<file path="src/rtl/xy_stim_if.sv">
// Vector load / playback bundle between a sequence source (master) and
// xy_stim_gen (slave).
//
// Handshake: a vector {in_x, in_y, in_hold} transfers on a rising edge where
// in_valid && in_ready are both 1. The master holds in_valid and the payload
// stable until that edge. in_ready depends only on registered FIFO occupancy,
// never on in_valid, so there is no combinational loop back to the source.
interface xy_stim_if #(
    parameter int DEPTH = 8,
    parameter int CNT_W = 4
);
    localparam int LVL_W = $clog2(DEPTH + 1);

    logic             in_valid;
    logic             in_ready;
    logic             in_x;
    logic             in_y;
    logic [CNT_W-1:0] in_hold;
    logic             run;
    logic             x;
    logic             y;
    logic             busy;
    logic             done;
    logic [LVL_W-1:0] level;
    logic             dbg_state;   // 0 = IDLE, 1 = PLAY

    modport master (
        output in_valid, in_x, in_y, in_hold, run,
        input  in_ready, x, y, busy, done, level, dbg_state
    );

    modport slave (
        input  in_valid, in_x, in_y, in_hold, run,
        output in_ready, x, y, busy, done, level, dbg_state
    );
endinterface

</file>
<file path="src/rtl/xy_stim_gen.sv">
// Buffers (x, y, hold) vectors in a small FIFO and plays them out on
// registered x/y drives, each vector lasting hold+1 cycles with no gap
// between consecutive vectors while run stays high.
module xy_stim_gen #(
    parameter int DEPTH = 8,
    parameter int CNT_W = 4
) (
    input  logic      clk,
    input  logic      rst_b,
    xy_stim_if.slave  bus
);
    localparam int LVL_W = $clog2(DEPTH + 1);
    localparam int PTR_W = $clog2(DEPTH);
    localparam int ENT_W = CNT_W + 2;
    localparam logic [LVL_W-1:0] FULL_LVL = LVL_W'(DEPTH);

    typedef enum logic {
        S_IDLE = 1'b0,
        S_PLAY = 1'b1
    } state_t;

    state_t           state_q, state_d;
    logic [ENT_W-1:0] mem_q [DEPTH];
    logic [PTR_W-1:0] wr_ptr_q, rd_ptr_q;
    logic [LVL_W-1:0] level_q, level_d;
    logic [CNT_W-1:0] rem_q, rem_d;
    logic             x_q, x_d;
    logic             y_q, y_d;
    logic             done_q, done_d;
    logic             can_push;
    logic             push;
    logic             pop;
    logic             has_entry;
    logic [ENT_W-1:0] head;

    // Acceptance and pop eligibility both look at registered occupancy only,
    // so a same-cycle pop never frees space for a push and an entry pushed
    // this cycle can never be popped this cycle.
    assign can_push  = (level_q != FULL_LVL);
    assign push      = bus.in_valid && can_push;
    assign has_entry = (level_q != '0);
    assign head      = mem_q[rd_ptr_q];

    // FIFO storage; contents need no reset because level gates every read.
    always_ff @(posedge clk) begin
        if (push) begin
            mem_q[wr_ptr_q] <= {bus.in_x, bus.in_y, bus.in_hold};
        end
    end

    // Next state, playback counter, drive values and FIFO pop decision.
    always_comb begin
        state_d = state_q;
        rem_d   = rem_q;
        x_d     = x_q;
        y_d     = y_q;
        done_d  = 1'b0;
        pop     = 1'b0;
        case (state_q)
            S_IDLE: begin
                if (bus.run && has_entry) begin
                    pop     = 1'b1;
                    x_d     = head[ENT_W-1];
                    y_d     = head[ENT_W-2];
                    rem_d   = head[CNT_W-1:0];
                    state_d = S_PLAY;
                end
            end
            S_PLAY: begin
                if (rem_q != '0) begin
                    rem_d = rem_q - CNT_W'(1);
                end else if (!has_entry) begin
                    // Drained: report completion once, keep last drive.
                    state_d = S_IDLE;
                    done_d  = 1'b1;
                end else if (bus.run) begin
                    // Back-to-back vector, no idle cycle in between.
                    pop   = 1'b1;
                    x_d   = head[ENT_W-1];
                    y_d   = head[ENT_W-2];
                    rem_d = head[CNT_W-1:0];
                end else begin
                    // Paused at a vector boundary with entries still queued.
                    state_d = S_IDLE;
                end
            end
            default: state_d = S_IDLE;
        endcase
    end

    // Occupancy update; simultaneous push and pop cancel.
    always_comb begin
        level_d = level_q;
        case ({push, pop})
            2'b10:   level_d = level_q + LVL_W'(1);
            2'b01:   level_d = level_q - LVL_W'(1);
            default: level_d = level_q;
        endcase
    end

    // State, pointer and output registers with synchronous flush.
    always_ff @(posedge clk) begin
        if (!rst_b) begin
            state_q  <= S_IDLE;
            wr_ptr_q <= '0;
            rd_ptr_q <= '0;
            level_q  <= '0;
            rem_q    <= '0;
            x_q      <= 1'b0;
            y_q      <= 1'b0;
            done_q   <= 1'b0;
        end else begin
            state_q <= state_d;
            level_q <= level_d;
            rem_q   <= rem_d;
            x_q     <= x_d;
            y_q     <= y_d;
            done_q  <= done_d;
            if (push) begin
                wr_ptr_q <= wr_ptr_q + PTR_W'(1);
            end
            if (pop) begin
                rd_ptr_q <= rd_ptr_q + PTR_W'(1);
            end
        end
    end

    assign bus.in_ready  = can_push;
    assign bus.x         = x_q;
    assign bus.y         = y_q;
    assign bus.busy      = (state_q == S_PLAY);
    assign bus.done      = done_q;
    assign bus.level     = level_q;
    assign bus.dbg_state = state_q;
endmodule
</file>
<file path="src/flat_wrapper.sv">
// flat-port wrapper written by rule: the top's interface ports become plain ports
module xy_stim_gen_flat 
#(
    parameter int DEPTH = 8,
    parameter int CNT_W = 4
)
  (clk, rst_b, bus_in_valid, bus_in_x, bus_in_y, bus_in_hold, bus_run, bus_in_ready, bus_x, bus_y, bus_busy, bus_done, bus_level, bus_dbg_state);
  xy_stim_if #(.DEPTH(DEPTH), .CNT_W(CNT_W)) bus_i ();
  input  logic clk;
  input  logic rst_b;
  input wire logic [$bits(bus_i.in_valid)-1:0] bus_in_valid;
  input wire logic [$bits(bus_i.in_x)-1:0] bus_in_x;
  input wire logic [$bits(bus_i.in_y)-1:0] bus_in_y;
  input wire logic [$bits(bus_i.in_hold)-1:0] bus_in_hold;
  input wire logic [$bits(bus_i.run)-1:0] bus_run;
  output wire logic [$bits(bus_i.in_ready)-1:0] bus_in_ready;
  output wire logic [$bits(bus_i.x)-1:0] bus_x;
  output wire logic [$bits(bus_i.y)-1:0] bus_y;
  output wire logic [$bits(bus_i.busy)-1:0] bus_busy;
  output wire logic [$bits(bus_i.done)-1:0] bus_done;
  output wire logic [$bits(bus_i.level)-1:0] bus_level;
  output wire logic [$bits(bus_i.dbg_state)-1:0] bus_dbg_state;
  assign bus_i.in_valid = bus_in_valid;
  assign bus_i.in_x = bus_in_x;
  assign bus_i.in_y = bus_in_y;
  assign bus_i.in_hold = bus_in_hold;
  assign bus_i.run = bus_run;
  assign bus_in_ready = bus_i.in_ready;
  assign bus_x = bus_i.x;
  assign bus_y = bus_i.y;
  assign bus_busy = bus_i.busy;
  assign bus_done = bus_i.done;
  assign bus_level = bus_i.level;
  assign bus_dbg_state = bus_i.dbg_state;
  xy_stim_gen #(.DEPTH(DEPTH), .CNT_W(CNT_W)) u_core (.clk(clk), .rst_b(rst_b), .bus(bus_i));
endmodule
</file>
<file path="config.mk">
export PLATFORM = ihp-sg13g2
export DESIGN_NAME = xy_stim_gen_flat
export DESIGN_NICKNAME = d
export VERILOG_FILES = /design/src/rtl/xy_stim_if.sv /design/src/rtl/xy_stim_gen.sv /design/src/flat_wrapper.sv
export SDC_FILE = /design/constraint.sdc
export NUM_CORES = 1
export LEC_CHECK = 0
export ABC_AREA = 1
export BUFFER_PORTS_ARGS = -buffer_cell sg13g2_buf_2
export CAP_MARGIN = 15
export CORE_MARGIN = 22
export CORE_UTILIZATION = 64
export DETAILED_ROUTE_END_ITERATION = 12
export PLACE_DENSITY = 0.85
export SLEW_MARGIN = 10
export SYNTH_ARGS = -nofsm -noshare
export SYNTH_HDL_FRONTEND = slang
export SYNTH_SLANG_ARGS = --single-unit
export TNS_END_PERCENT = 10
</file>
<file path="constraint.sdc">
create_clock -name clk -period 2.86 [get_ports clk]
set_input_delay 0 -clock clk [delete_from_list [all_inputs] [get_ports clk]]
set_output_delay 0 -clock clk [all_outputs]
set_load 0.02 [all_outputs]
</file>
==> metrics.md, run 1 <==
| Metric | Value |
|---|---|
| Run status | `complete, but fails checks` |
| Failing checks | `max-fanout violations` |
| Hold slack | `0.0799 ns` |
| Final WL | `between 10000 and 15000 microns` |
| Main synth FF type | `dfrbpq_1` |
| Initial antenna violation count | `0` |
| CP Max Fanout | `8` |
| Multi-input logic area | `between 2000 and 2500 sq um` |
| Critical Path RT | `around 3.1 ns` |
| Most area-consuming cells after synthesis | `dfrbpq_1, o21ai_1, nand2_1` |
| Max Cap Violations | `0` |
| DRC viols | `0` |
| Share of layout cells above drive strength 1 | `a little over a tenth` |
| DR vias/cell | `5.56` |
| Total grt overflow | `0` |
| Setup crit start kind | `register` |
| Root Driver | `buf_4` |
| Fmax | `just under 700 MHz` |
| Worst-margin pin slew | `0.247 ns` |
| Synth Register Bits | `slightly below 70` |
| Routed Antenna Nets | `0` |
| RSZ-0062 raised after global routing | `no` |
| Number of port buffers | `19` |
| Cell Pwr Density | `433 nW/um^2` |
| Final max-slew violation count | `0` |
| Die X | `roughly 140 microns` |
| Worst hold path depth | `5` |
| Largest net degree at the start of global routing | `17` |
| VDD IR max | `4510 uV` |
| Sink Count | `a little under 70` |
| Synth top cells by count | `dfrbpq_1, nand2_1, o21ai_1` |
| Routability cong. | `approximately 0.47` |
| Netlist Area Pre-Place | `~6000 sq um` |
| Routed len/inst | `between 20 and 25 microns` |
| Net count, final | `between 500 and 600` |
| Pins over their fanout limit | `1` |
| Tmin final | `roughly 1.5 ns` |
| Critical path type | `reg -> reg` |
| Worst-path clk slew | `0.03 ns` |
| Die H | `between 100 and 150 microns` |
| Clock buffer depth | `2` |
| # diodes | `0` |
| Area Growth Syn to Fin | `20.5%` |
| Cell with the most instances after synthesis | `dfrbpq_1` |
| Finish-stage setup viols | `0` |
| H-tree depth | `4` |
| GRT Total Usage | `7.42%` |
| Gate Count Post-Synth | `380` |
| Core area | `9120 sq um` |
| Tapcells | `0` |
| Dominant cell type by area after synthesis | `dfrbpq_1` |
| Total vias in the final route | `2800` |
| Post-synth top area share | `between 50% and 60%` |
| Worst Skew | `slightly above 0.007 ns` |
| Number of global-route vias before repair | `roughly 2800` |
| Fin Setup TNS | `0 ns` |
| Fin. Hold Viols | `0` |
| Crit path DAT | `between 1.5 and 2 ns` |
| Util after Layout | `between 70% and 80%` |
| Tcrit/Tclk final | `about half` |
| Clock buffer count from CTS | `17` |
| Reg2reg path depth | `9` |
| Sequential Area | `3380 sq um` |
| Synthesized area per cell | `approximately 16 sq um` |
| Pre-antenna DRT Iters | `4` |
| Row count | `25` |
| Slew margin rel. | `approximately nine tenths` |
| Type of the worst min-delay path | `in -> reg` |
| Initial Util | `between 60% and 70%` |
| Pre-CTS setup slack | `approximately 1.5 ns` |
| First-pass GRT wire length | `around 16000 microns` |
| Warnings from Yosys | `1` |
| Worst skew pair latency | `around 0.33 ns` |
| Leak Pwr | `approximately 160 nW` |
| Seq/Total Area, Yosys | `a little under three fifths` |
| Fillcell total | `368` |
| Drt first-iter violations | `240` |
| I/O pins | `20` |
| Setup crit end kind | `register` |
| Post-synthesis cell type count | `26` |
| Setup ws final | `~1.4 ns` |
| TritonCTS clock tree | `done` |
| Post-CTS Setup Inserts | `0` |
| Die area | `approximately 20000 sq um` |
| Post-DP HPWL | `around 7800 microns` |
| Total power | `between 3 and 4 mW` |
[cells in the final DEF (no fill, tap or decap), drive strengths merged]
master	n
dfrbpq	69
tiehi	69
nand2	68
o21ai	61
inv	55
buf	54
a21oi	46
nand3	26
nor2	21
nor3	9
dlygate4sd3	8
nor2b	7
nand2b	3
a22oi	2
xnor2	2
nand3b	1
mux2	1
nand4	1
nor4	1
[state kept, by name, indices dropped and copies added, names as in the netlist, named ones only]
signal and flops:
u_core.bus.busy 1, u_core.bus.done 1, u_core.bus.level 4, u_core.bus.x 1, u_core.bus.y 1, u_core.mem_q 48, u_core.rd_ptr_q 3, u_core.rem_q 4
u_core.wr_ptr_q 3
[critical path, stage by stage (launching register included)]
cell and delay (ns):
dfrbpq_1 0.27, nor2_2 0.08, nand3_1 0.07, nand2_2 0.08
inv_1 0.10, nand2_1 0.16, nor3_2 0.21, buf_1 0.22
nand2_1 0.09, o21ai_1 0.05
[per-layer routing]
| layer | track usage [%] | wire, microns | up-vias |
|---|---|---|---|
| Metal5 | 0 | 0 | - |
| Metal4 | 0.119 | 577 | 0 |
| Metal3 | 11.4 | 4520 | 77 |
| Metal2 | 19.1 | 5160 | 1243 |
| Metal1 | - | - | 1480 |
[layout make-up]
class                      count  area share, %
inverter                      44           3.35
multi-input combinational    249           30.6
clock buffer                  17           5.43
timing repair buffer          45           6.01
tie                           69           6.94
clock inverter                11          0.830
sequential                    69           46.9
[per-stage QoR]
| stage | cell area (sq um) | instances |
|---|---|---|
| final | 7210 | 504 |
| after global routing | 7210 | 504 |
| after CTS | 7210 | 504 |
| after detailed placement | 6630 | 468 |
| after global placement | 6630 | 468 |
| after floorplan | 6480 | 448 |
[path summary, 6_finish.rpt]
check	startpoint	slack, ns	endpoint
setup reg to reg	u_core.bus.level[1]	1.39	u_core.mem_q[6][0]
setup / recovery	u_core.bus.level[1]	1.39	u_core.mem_q[6][0]
hold / removal	bus_run	0.08	u_core.bus.x
hold reg to reg	u_core.rd_ptr_q[2]	0.28	u_core.rd_ptr_q[2]
[power by group]
| group | internal (mW) | switching, mW | total (mW) |
|---|---|---|---|
| Clock | 0.432 | 0.268 | 0.700 |
| Combinational | 0.235 | 0.389 | 0.624 |
| Sequential | 1.69 | 0.116 | 1.80 |
[repair_timing]
action	in CTS	in global routing
resized for setup	0	0
hold buffers	8	0
hold endpoints to repair	56	0
[cells by family after synthesis]
kind of cell           after synthesis  synth area share, %
flip-flops                          69                 56.5
AND/OR/NAND/NOR                    137                 19.3
XOR/XNOR                             2                0.485
other                                1                0.121
buffers and inverters               61                 6.55
AO/OA/AOI/OAI                      109                 16.7
multiplexers                         1                0.334
No activity file was read; power rests on OpenSTA's default activity.
==> run 2, diff against run 1 <==
--- a/config.mk
+++ b/config.mk
@@ -9,9 +9,9 @@
 export BUFFER_PORTS_ARGS = -buffer_cell sg13g2_buf_2
 export CAP_MARGIN = 15
 export CORE_MARGIN = 22
-export CORE_UTILIZATION = 64
+export CORE_UTILIZATION = 59
 export DETAILED_ROUTE_END_ITERATION = 12
-export PLACE_DENSITY = 0.85
+export PLACE_DENSITY = 0.79
 export SLEW_MARGIN = 10
 export SYNTH_ARGS = -nofsm -noshare
 export SYNTH_HDL_FRONTEND = slang
==> constraint.sdc (replaced) <==
create_clock -name clk -period 1.4 [get_ports clk]
set_input_delay 0 -clock clk [delete_from_list [all_inputs] [get_ports clk]]
set_output_delay 0 -clock clk [all_outputs]
set_load 0.02 [all_outputs]
==> run 2 against run 1 <==
  * The flow still finishes with violations (max-fanout violations)
  * Die area rose by 5.8%
  * Non-clock buffer count rose by 8
  * Combinational power rose by 110%
  * Highest routed layer is now Metal5
==> metrics.md, run 2 (synthesis results as in run 1) <==
| Metric | Value |
|---|---|
| Reg2reg path depth | `9 (unchanged)` |
| Pre-CTS setup slack | `0.102 ns (-1.38 ns)` |
| Drt first-iter violations | `217 (-9.6%)` |
| Critical path type | `reg -> reg` |
| VDD IR max | `12900 uV (+180%)` |
| Total grt overflow | `0 (unchanged)` |
| Tapcells | `0 (unchanged)` |
| Worst hold path depth | `6 (+1)` |
| DRC viols | `0 (unchanged)` |
| Row count | `26 (+4.0%)` |
| Worst-margin pin slew | `0.235 ns (-0.0126 ns)` |
| Clock buffer depth | `2 (unchanged)` |
| Critical Path RT | `1.60 ns (-1.45 ns)` |
| Worst Skew | `0.00686 ns (-0.000320 ns)` |
| Sink Count | `69 (unchanged)` |
| Pre-antenna DRT Iters | `5 (+1)` |
| Max Cap Violations | `0 (unchanged)` |
| DR vias/cell | `5.64 (+1.5%)` |
| Hold slack | `0.113 ns (+0.0332 ns)` |
| R2R Setup Slk | `0.10 ns (-1.29 ns)` |
| Initial antenna violation count | `0 (unchanged)` |
| Finish-stage setup viols | `0 (unchanged)` |
| Slew margin rel. | `90.6% (+0.50 points)` |
| Total vias in the final route | `2886 (+3.1%)` |
| Final WL | `10800 microns (+5.5%)` |
| Fmax | `771 MHz (+13%)` |
| Psw | `1.61 mW (+110%)` |
| Hold Path Origin | `bus_run` |
| Tmin final | `1.30 ns (-0.174 ns)` |
| Multi-input logic area | `2210 sq um (+0.33%)` |
| # diodes | `0 (unchanged)` |
| Die area | `20900 sq um (+5.8%)` |
| Routed len/inst | `21.1 microns (+3.8%)` |
| Area Growth Syn to Fin | `22.1%` |
| Leak Pwr | `201 nW (+22%)` |
| Routability cong. | `0.481 (+2.2%)` |
| Worst r2r dst | `u_core.mem_q[5][5]` |
| Most frequent cells in the layout | `dfrbpq_1, tiehi, nand2_1` |
| Flop pwr share | `56.6% (-1.0 points)` |
| TritonCTS clock tree | `done` |
| Worst skew pair latency | `0.34 ns (about the same)` |
| Hold path endpoint | `u_core.rem_q[1]` |
| Worst-path clk slew | `0.04 ns (about the same)` |
| Sequential Area | `3380 sq um (unchanged)` |
| Sw Share | `25.0% (+0.24 points)` |
| RR Startpoint | `u_core.bus.level[2]` |
| Final max-slew violation count | `0 (unchanged)` |
| I/O pins | `20 (unchanged)` |
| CP Max Fanout | `8 (unchanged)` |
| GRT Total Usage | `7.43% (+0.013 points)` |
| Fillcell total | `447 (+21%)` |
| Setup ws final | `0.103 ns (-1.29 ns)` |
| Number of global-route vias before repair | `2884 (+2.8%)` |
| Fin. Hold Viols | `0 (unchanged)` |
| Max reg flops | `48 (unchanged)` |
| Routed Antenna Nets | `0 (unchanged)` |
| Initial Util | `60.7% (-4.9 points)` |
| H-tree depth | `4 (unchanged)` |
| Die H | `145 microns (+2.9%)` |
| Net count, final | `513 (+1.6%)` |
| First-pass GRT wire length | `17700 microns (+7.8%)` |
| RSZ-0062 raised after global routing | `yes` |
| Crit path DAT | `1.50 ns (-0.16 ns)` |
| Setup crit start kind | `register` |
| Run status | `complete, but fails checks` |
| Root Driver | `buf_4` |
| Type of the worst min-delay path | `in -> reg` |
| Cell Pwr Density | `881 nW/um^2 (+100%)` |
| Share of layout cells above drive strength 1 | `12.7% (+2.2 points)` |
| Pins over their fanout limit | `1 (unchanged)` |
| P_int | `4.83 mW (+110%)` |
| Combinational power share | `20.9% (+0.9 points)` |
| Failing checks | `max-fanout violations` |
| Core area | `9860 sq um (+8.1%)` |
| Top reg by flops | `u_core.mem_q` |
| Die X | `145 microns (+2.9%)` |
| Tcrit/Tclk final | `92.6% (+41 points)` |
| Clock network power share | `22.5% (about the same)` |
| Largest net degree at the start of global routing | `17 (unchanged)` |
| Setup crit end kind | `register` |
| Number of port buffers | `19 (unchanged)` |
| Clock buffer count from CTS | `17 (unchanged)` |
| Post-DP HPWL | `8130 microns (+4.8%)` |
run 2: cell count changes in the layout (fill, tap and decap cells not counted):
cell / previous run / this run
nand2_1: 64 / 62
buf_1: 18 / 16
buf_4: 1 / 3
buf_2: 19 / 27
nand2_2: 4 / 6
run 2: worst max-delay path, stage by stage (launching register included):
cell      delay [ns]
dfrbpq_1        0.22
inv_1           0.08
nand3_1         0.08
nand2_2         0.08
nor2_1          0.12
inv_1           0.09
nor3_2          0.20
buf_2           0.19
nor2_1          0.05
a21oi_1         0.07
run 2: worst max path at each step:
stage / start / endpoint / slack [ns] / depth (start not counted)
2_1_floorplan: u_core.bus.level[1] / u_core.bus.level[1] / 0.14 / 7
3_3_place_gp: u_core.bus.level[2] / u_core.mem_q[6][5] / 0.18 / 9
3_5_place_dp: u_core.bus.level[2] / u_core.mem_q[2][1] / 0.10 / 9
4_1_cts: u_core.bus.level[2] / u_core.mem_q[4][1] / 0.06 / 9
5_1_grt: u_core.bus.level[2] / u_core.mem_q[7][5] / -0.02 / 9
6_report: u_core.bus.level[2] / u_core.mem_q[5][5] / 0.10 / 9
run 2: stage by stage:
step           std cells  power [mW]  setup TNS (ns)  area, sq um  util [%]
6_report             512        6.43               0         7310      74.1
4_1_cts              510        6.44               0         7280      73.8
2_1_floorplan        448        4.56               0         6480         -
5_1_grt              512        6.75         -0.0229         7310      74.1
3_5_place_dp         474        4.97               0         6700      67.9
3_3_place_gp         474        4.91               0         6700      67.9
run 2: repair_timing:
item	in CTS	in global routing
hold endpoints to repair	59	0
gates resized for setup	0	4
setup buffers	0	2
endpoints found under the setup margin	0	20
hold buffers	8	0
run 2: layer usage:
layer / global-route usage (%) / wire length (microns) / vias up
Metal5: 0 / 12 / -
Metal4: 0 / 551 / 2
Metal3: 10.8 / 4490 / 98
Metal2: 20.1 / 5770 / 1286
Metal1: - / - / 1500
run 2: layout make-up:
| type | instances | share of cell area, % |
|---|---|---|
| Clock buffer | 17 | 5.36 |
| Multi-Input combinational cell | 249 | 30.3 |
| Tie cell | 69 | 6.85 |
| Inverter | 44 | 3.30 |
| Clock inverter | 11 | 0.819 |
| Timing Repair Buffer | 53 | 7.13 |
| Sequential cell | 69 | 46.3 |
run 2: power by group through the flow:
stage / sequential [mW] / clock [mW] / combinational (mW)
2_1_floorplan: 3.67 / 0 / 0.890
3_3_place_gp: 3.65 / 0 / 1.26
3_5_place_dp: 3.67 / 0 / 1.30
4_1_cts: 3.64 / 1.47 / 1.33
5_1_grt: 3.68 / 1.55 / 1.52
6_report: 3.64 / 1.44 / 1.34
==> run 3, diff against run 2 <==
--- a/config.mk
+++ b/config.mk
@@ -6,11 +6,11 @@
 export NUM_CORES = 1
 export LEC_CHECK = 0
 export ABC_AREA = 1
-export BUFFER_PORTS_ARGS = -buffer_cell sg13g2_buf_2
 export CAP_MARGIN = 15
 export CORE_MARGIN = 22
-export CORE_UTILIZATION = 59
+export CORE_UTILIZATION = 61
 export DETAILED_ROUTE_END_ITERATION = 12
+export DONT_BUFFER_PORTS = 1
 export PLACE_DENSITY = 0.79
 export SLEW_MARGIN = 10
 export SYNTH_ARGS = -nofsm -noshare
==> run 3 against run 2 <==
  * The flow still finishes with violations (max-fanout violations)
  * Register-to-register slack barely moved
  * First-iteration DRC count is 38% lower
  * Worst hold slack got worse by 0.083 ns
  * Sequential power hardly changed
  * Clock power barely moved
  * Non-clock buffer count fell by 18
  * Wire length fell by 0.23%
  * Cell count decreased by 3.5%
  * Setup slack better by 0.011 ns
  * Cell area fell by 2.2%
  * Sequential cell count stayed put
  * Clock-buffer cell count did not move
  * Critical path type unchanged
  * Highest routed layer is now Metal4
==> metrics.md, run 3 (synthesis results as in run 1) <==
| Metric | Value |
|---|---|
| Cell Pwr Density | `892 nW/um^2 (+1.3%)` |
| First-pass GRT wire length | `17200 microns (-3.0%)` |
| Total grt overflow | `0 (unchanged)` |
| Worst r2r dst | `u_core.mem_q[2][3]` |
| Pre-antenna DRT Iters | `4 (-1)` |
| Row count | `26 (unchanged)` |
| Worst Skew | `0.00500 ns (-0.00186 ns)` |
| Root Driver | `buf_4` |
| Total vias in the final route | `2784 (-3.5%)` |
| Clock network power share | `22.5% (about the same)` |
| Fmax | `778 MHz (+0.84%)` |
| Sw Share | `25.0% (-0.036 points)` |
| Slowest-stage cell, CP | `nor3_2` |
| Combinational power share | `20.1% (-0.8 points)` |
| Crit path DAT | `1.49 ns (about the same)` |
| Type of the worst min-delay path | `in -> reg` |
| Die X | `143 microns (-1.2%)` |
| R2R Setup Slk | `0.11 ns (about the same)` |
| VDD IR max | `24700 uV (+92%)` |
| Psw | `1.59 mW (-1.0%)` |
| Final max-slew violation count | `0 (unchanged)` |
| Critical path type | `reg -> reg` |
| Number of global-route vias before repair | `2756 (-4.4%)` |
| Worst-margin pin slew | `0.260 ns (+0.0251 ns)` |
| Clock buffer count from CTS | `17 (unchanged)` |
| Critical path endpoint | `u_core.mem_q[2][3]` |
| Pre-CTS setup slack | `0.123 ns (+0.0213 ns)` |
| RR Startpoint | `u_core.bus.level[2]` |
| DRC viols | `0 (unchanged)` |
| Worst skew pair latency | `0.34 ns (about the same)` |
| Total power | `6.38 mW (-0.87%)` |
| Net count, final | `495 (-3.5%)` |
| Largest net degree at the start of global routing | `17 (unchanged)` |
| Initial Util | `61.6% (+0.88 points)` |
| I/O pins | `20 (unchanged)` |
| Post-CTS Setup Inserts | `0 (unchanged)` |
| Final WL | `10800 microns (-0.23%)` |
| Clock buffer depth | `2 (unchanged)` |
| Share of layout cells above drive strength 1 | `8.50% (-4.2 points)` |
| Setup crit end kind | `register` |
| Drt first-iter violations | `134 (-38%)` |
| P_int | `4.79 mW (-0.83%)` |
| Non-Filler Instances | `494 (-3.5%)` |
| Worst-path clk slew | `0.03 ns (about the same)` |
| DR vias/cell | `5.64 (about the same)` |
| Fin. Hold Viols | `0 (unchanged)` |
| # diodes | `0 (unchanged)` |
| CP Max Fanout | `7 (-1)` |
| Routed Antenna Nets | `0 (unchanged)` |
| Hold slack | `0.0297 ns (-0.0834 ns)` |
| Die H | `143 microns (-1.2%)` |
| Number of port buffers | `0 (-19)` |
| GRT Total Usage | `7.84% (+0.41 points)` |
| Die area | `20500 sq um (-2.3%)` |
| RSZ-0062 raised after global routing | `no` |
| Max reg flops | `48 (unchanged)` |
| Sink Count | `69 (unchanged)` |
| Pins over their fanout limit | `1 (unchanged)` |
| Multi-input logic area | `2210 sq um (-0.16%)` |
| Finish-stage setup viols | `0 (unchanged)` |
| Top reg by flops | `u_core.mem_q` |
| Crit path cell chain | `inv_1 -> nand3_1 -> nand2_2 -> inv_1 -> nand2_1 -> nor3_2 -> buf_2 -> nand2_1 -> o21ai_1` |
| Routability cong. | `0.462 (-4.1%)` |
| Critical Path Start | `u_core.bus.level[2]` |
| Setup ws final | `0.114 ns (+0.0108 ns)` |
| Core area | `9720 sq um (-1.4%)` |
| Placed cells | `458 (-3.4%)` |
| Setup crit start kind | `register` |
| H-tree depth | `4 (unchanged)` |
| Reg2reg path depth | `9 (unchanged)` |
| Routed len/inst | `21.8 microns (+3.4%)` |
| Fin Setup TNS | `0 ns (unchanged)` |
| Post-DP HPWL | `8360 microns (+2.8%)` |
| Sequential Area | `3380 sq um (unchanged)` |
| Failing checks | `max-fanout violations` |
| CP max stage delay | `0.24 ns (+0.02 ns)` |
| Max Cap Violations | `0 (unchanged)` |
| TritonCTS clock tree | `done` |
| Run status | `complete, but fails checks` |
| Leak Pwr | `204 nW (+1.8%)` |
| Flop pwr share | `57.4% (+0.8 points)` |
| Fillcell total | `418 (-6.5%)` |
| Initial antenna violation count | `0 (unchanged)` |
| Tapcells | `0 (unchanged)` |
| Tcrit/Tclk final | `91.9% (-0.77 points)` |
| Tmin final | `1.29 ns (-0.0108 ns)` |
| Most frequent cells in the layout | `dfrbpq_1, tiehi, nand2_1` |
| Area Growth Syn to Fin | `19.4%` |
| Slew margin rel. | `89.6% (-1.0 points)` |
| Critical Path RT | `1.60 ns (about the same)` |
## run 3: changes by cell type in the layout (fill, tap and decap cells not counted)
cell     change
nand2_2      -2
nor2_2       +1
nand2_1      +2
buf_2       -23
buf_1        +4
nor2_1       -1
buf_8        +1
## run 3: repair_timing
action / 4_1_cts / 5_1_grt
gates resized for setup: 0 / 2
hold buffers: 8 / 0
endpoints found under the hold margin: 64 / 0
setup endpoints to repair: 0 / 9
## run 3: metrics by stage
step | utilization, % | instance area, sq um
floorplan | - | 6480
finish | 73.5 | 7150
CTS | 73.5 | 7140
global placement | 67.5 | 6560
detailed placement | 67.5 | 6560
global route | 73.5 | 7150
## run 3: layer usage
metal | track usage, % | part of all wire (%) | wire length, microns
Metal5 | 0 | 0 | 0
Metal3 | 11.7 | 43 | 4660
Metal2 | 20.8 | 53 | 5700
Metal4 | 0 | 4.1 | 439
## run 3: layout make-up
cell class,instances,area share [%]
clock buffer,17,5.48
tie,69,7.01
sequential,69,47.3
clock inverter,11,0.838
multi-input combinational,249,30.9
inverter,44,3.38
timing repair buffer,35,5.10
## run 3: worst min path at each step
stage	cells past startpoint	from	to	slack, ns
3_3_place_gp	2	rst_b	u_core.bus.level[3]	0.09
2_1_floorplan	2	rst_b	u_core.bus.level[3]	0.09
6_report	4	bus_run	u_core.bus.y	0.03
4_1_cts	4	bus_run	u_core.bus.y	0.01
3_5_place_dp	2	rst_b	u_core.bus.level[3]	0.1
5_1_grt	4	bus_run	u_core.bus.y	0.003
## run 3: worst max-delay path: cells and delay by family (launching register included)
kind | cells | cell delay, ns
AOI/OAI and AO/OA | 1 | 0.05
and+or+nand+nor | 5 | 0.62
buffers and inverters | 3 | 0.30
DFF | 1 | 0.18
## run 3: power groups by stage
stage / sequential [mW] / clock, mW / combinational, mW
finish: 3.66 / 1.43 / 1.28
global route: 3.70 / 1.54 / 1.45
CTS: 3.66 / 1.45 / 1.27
detailed placement: 3.69 / 0 / 1.24
global placement: 3.67 / 0 / 1.19
floorplan: 3.67 / 0 / 0.890
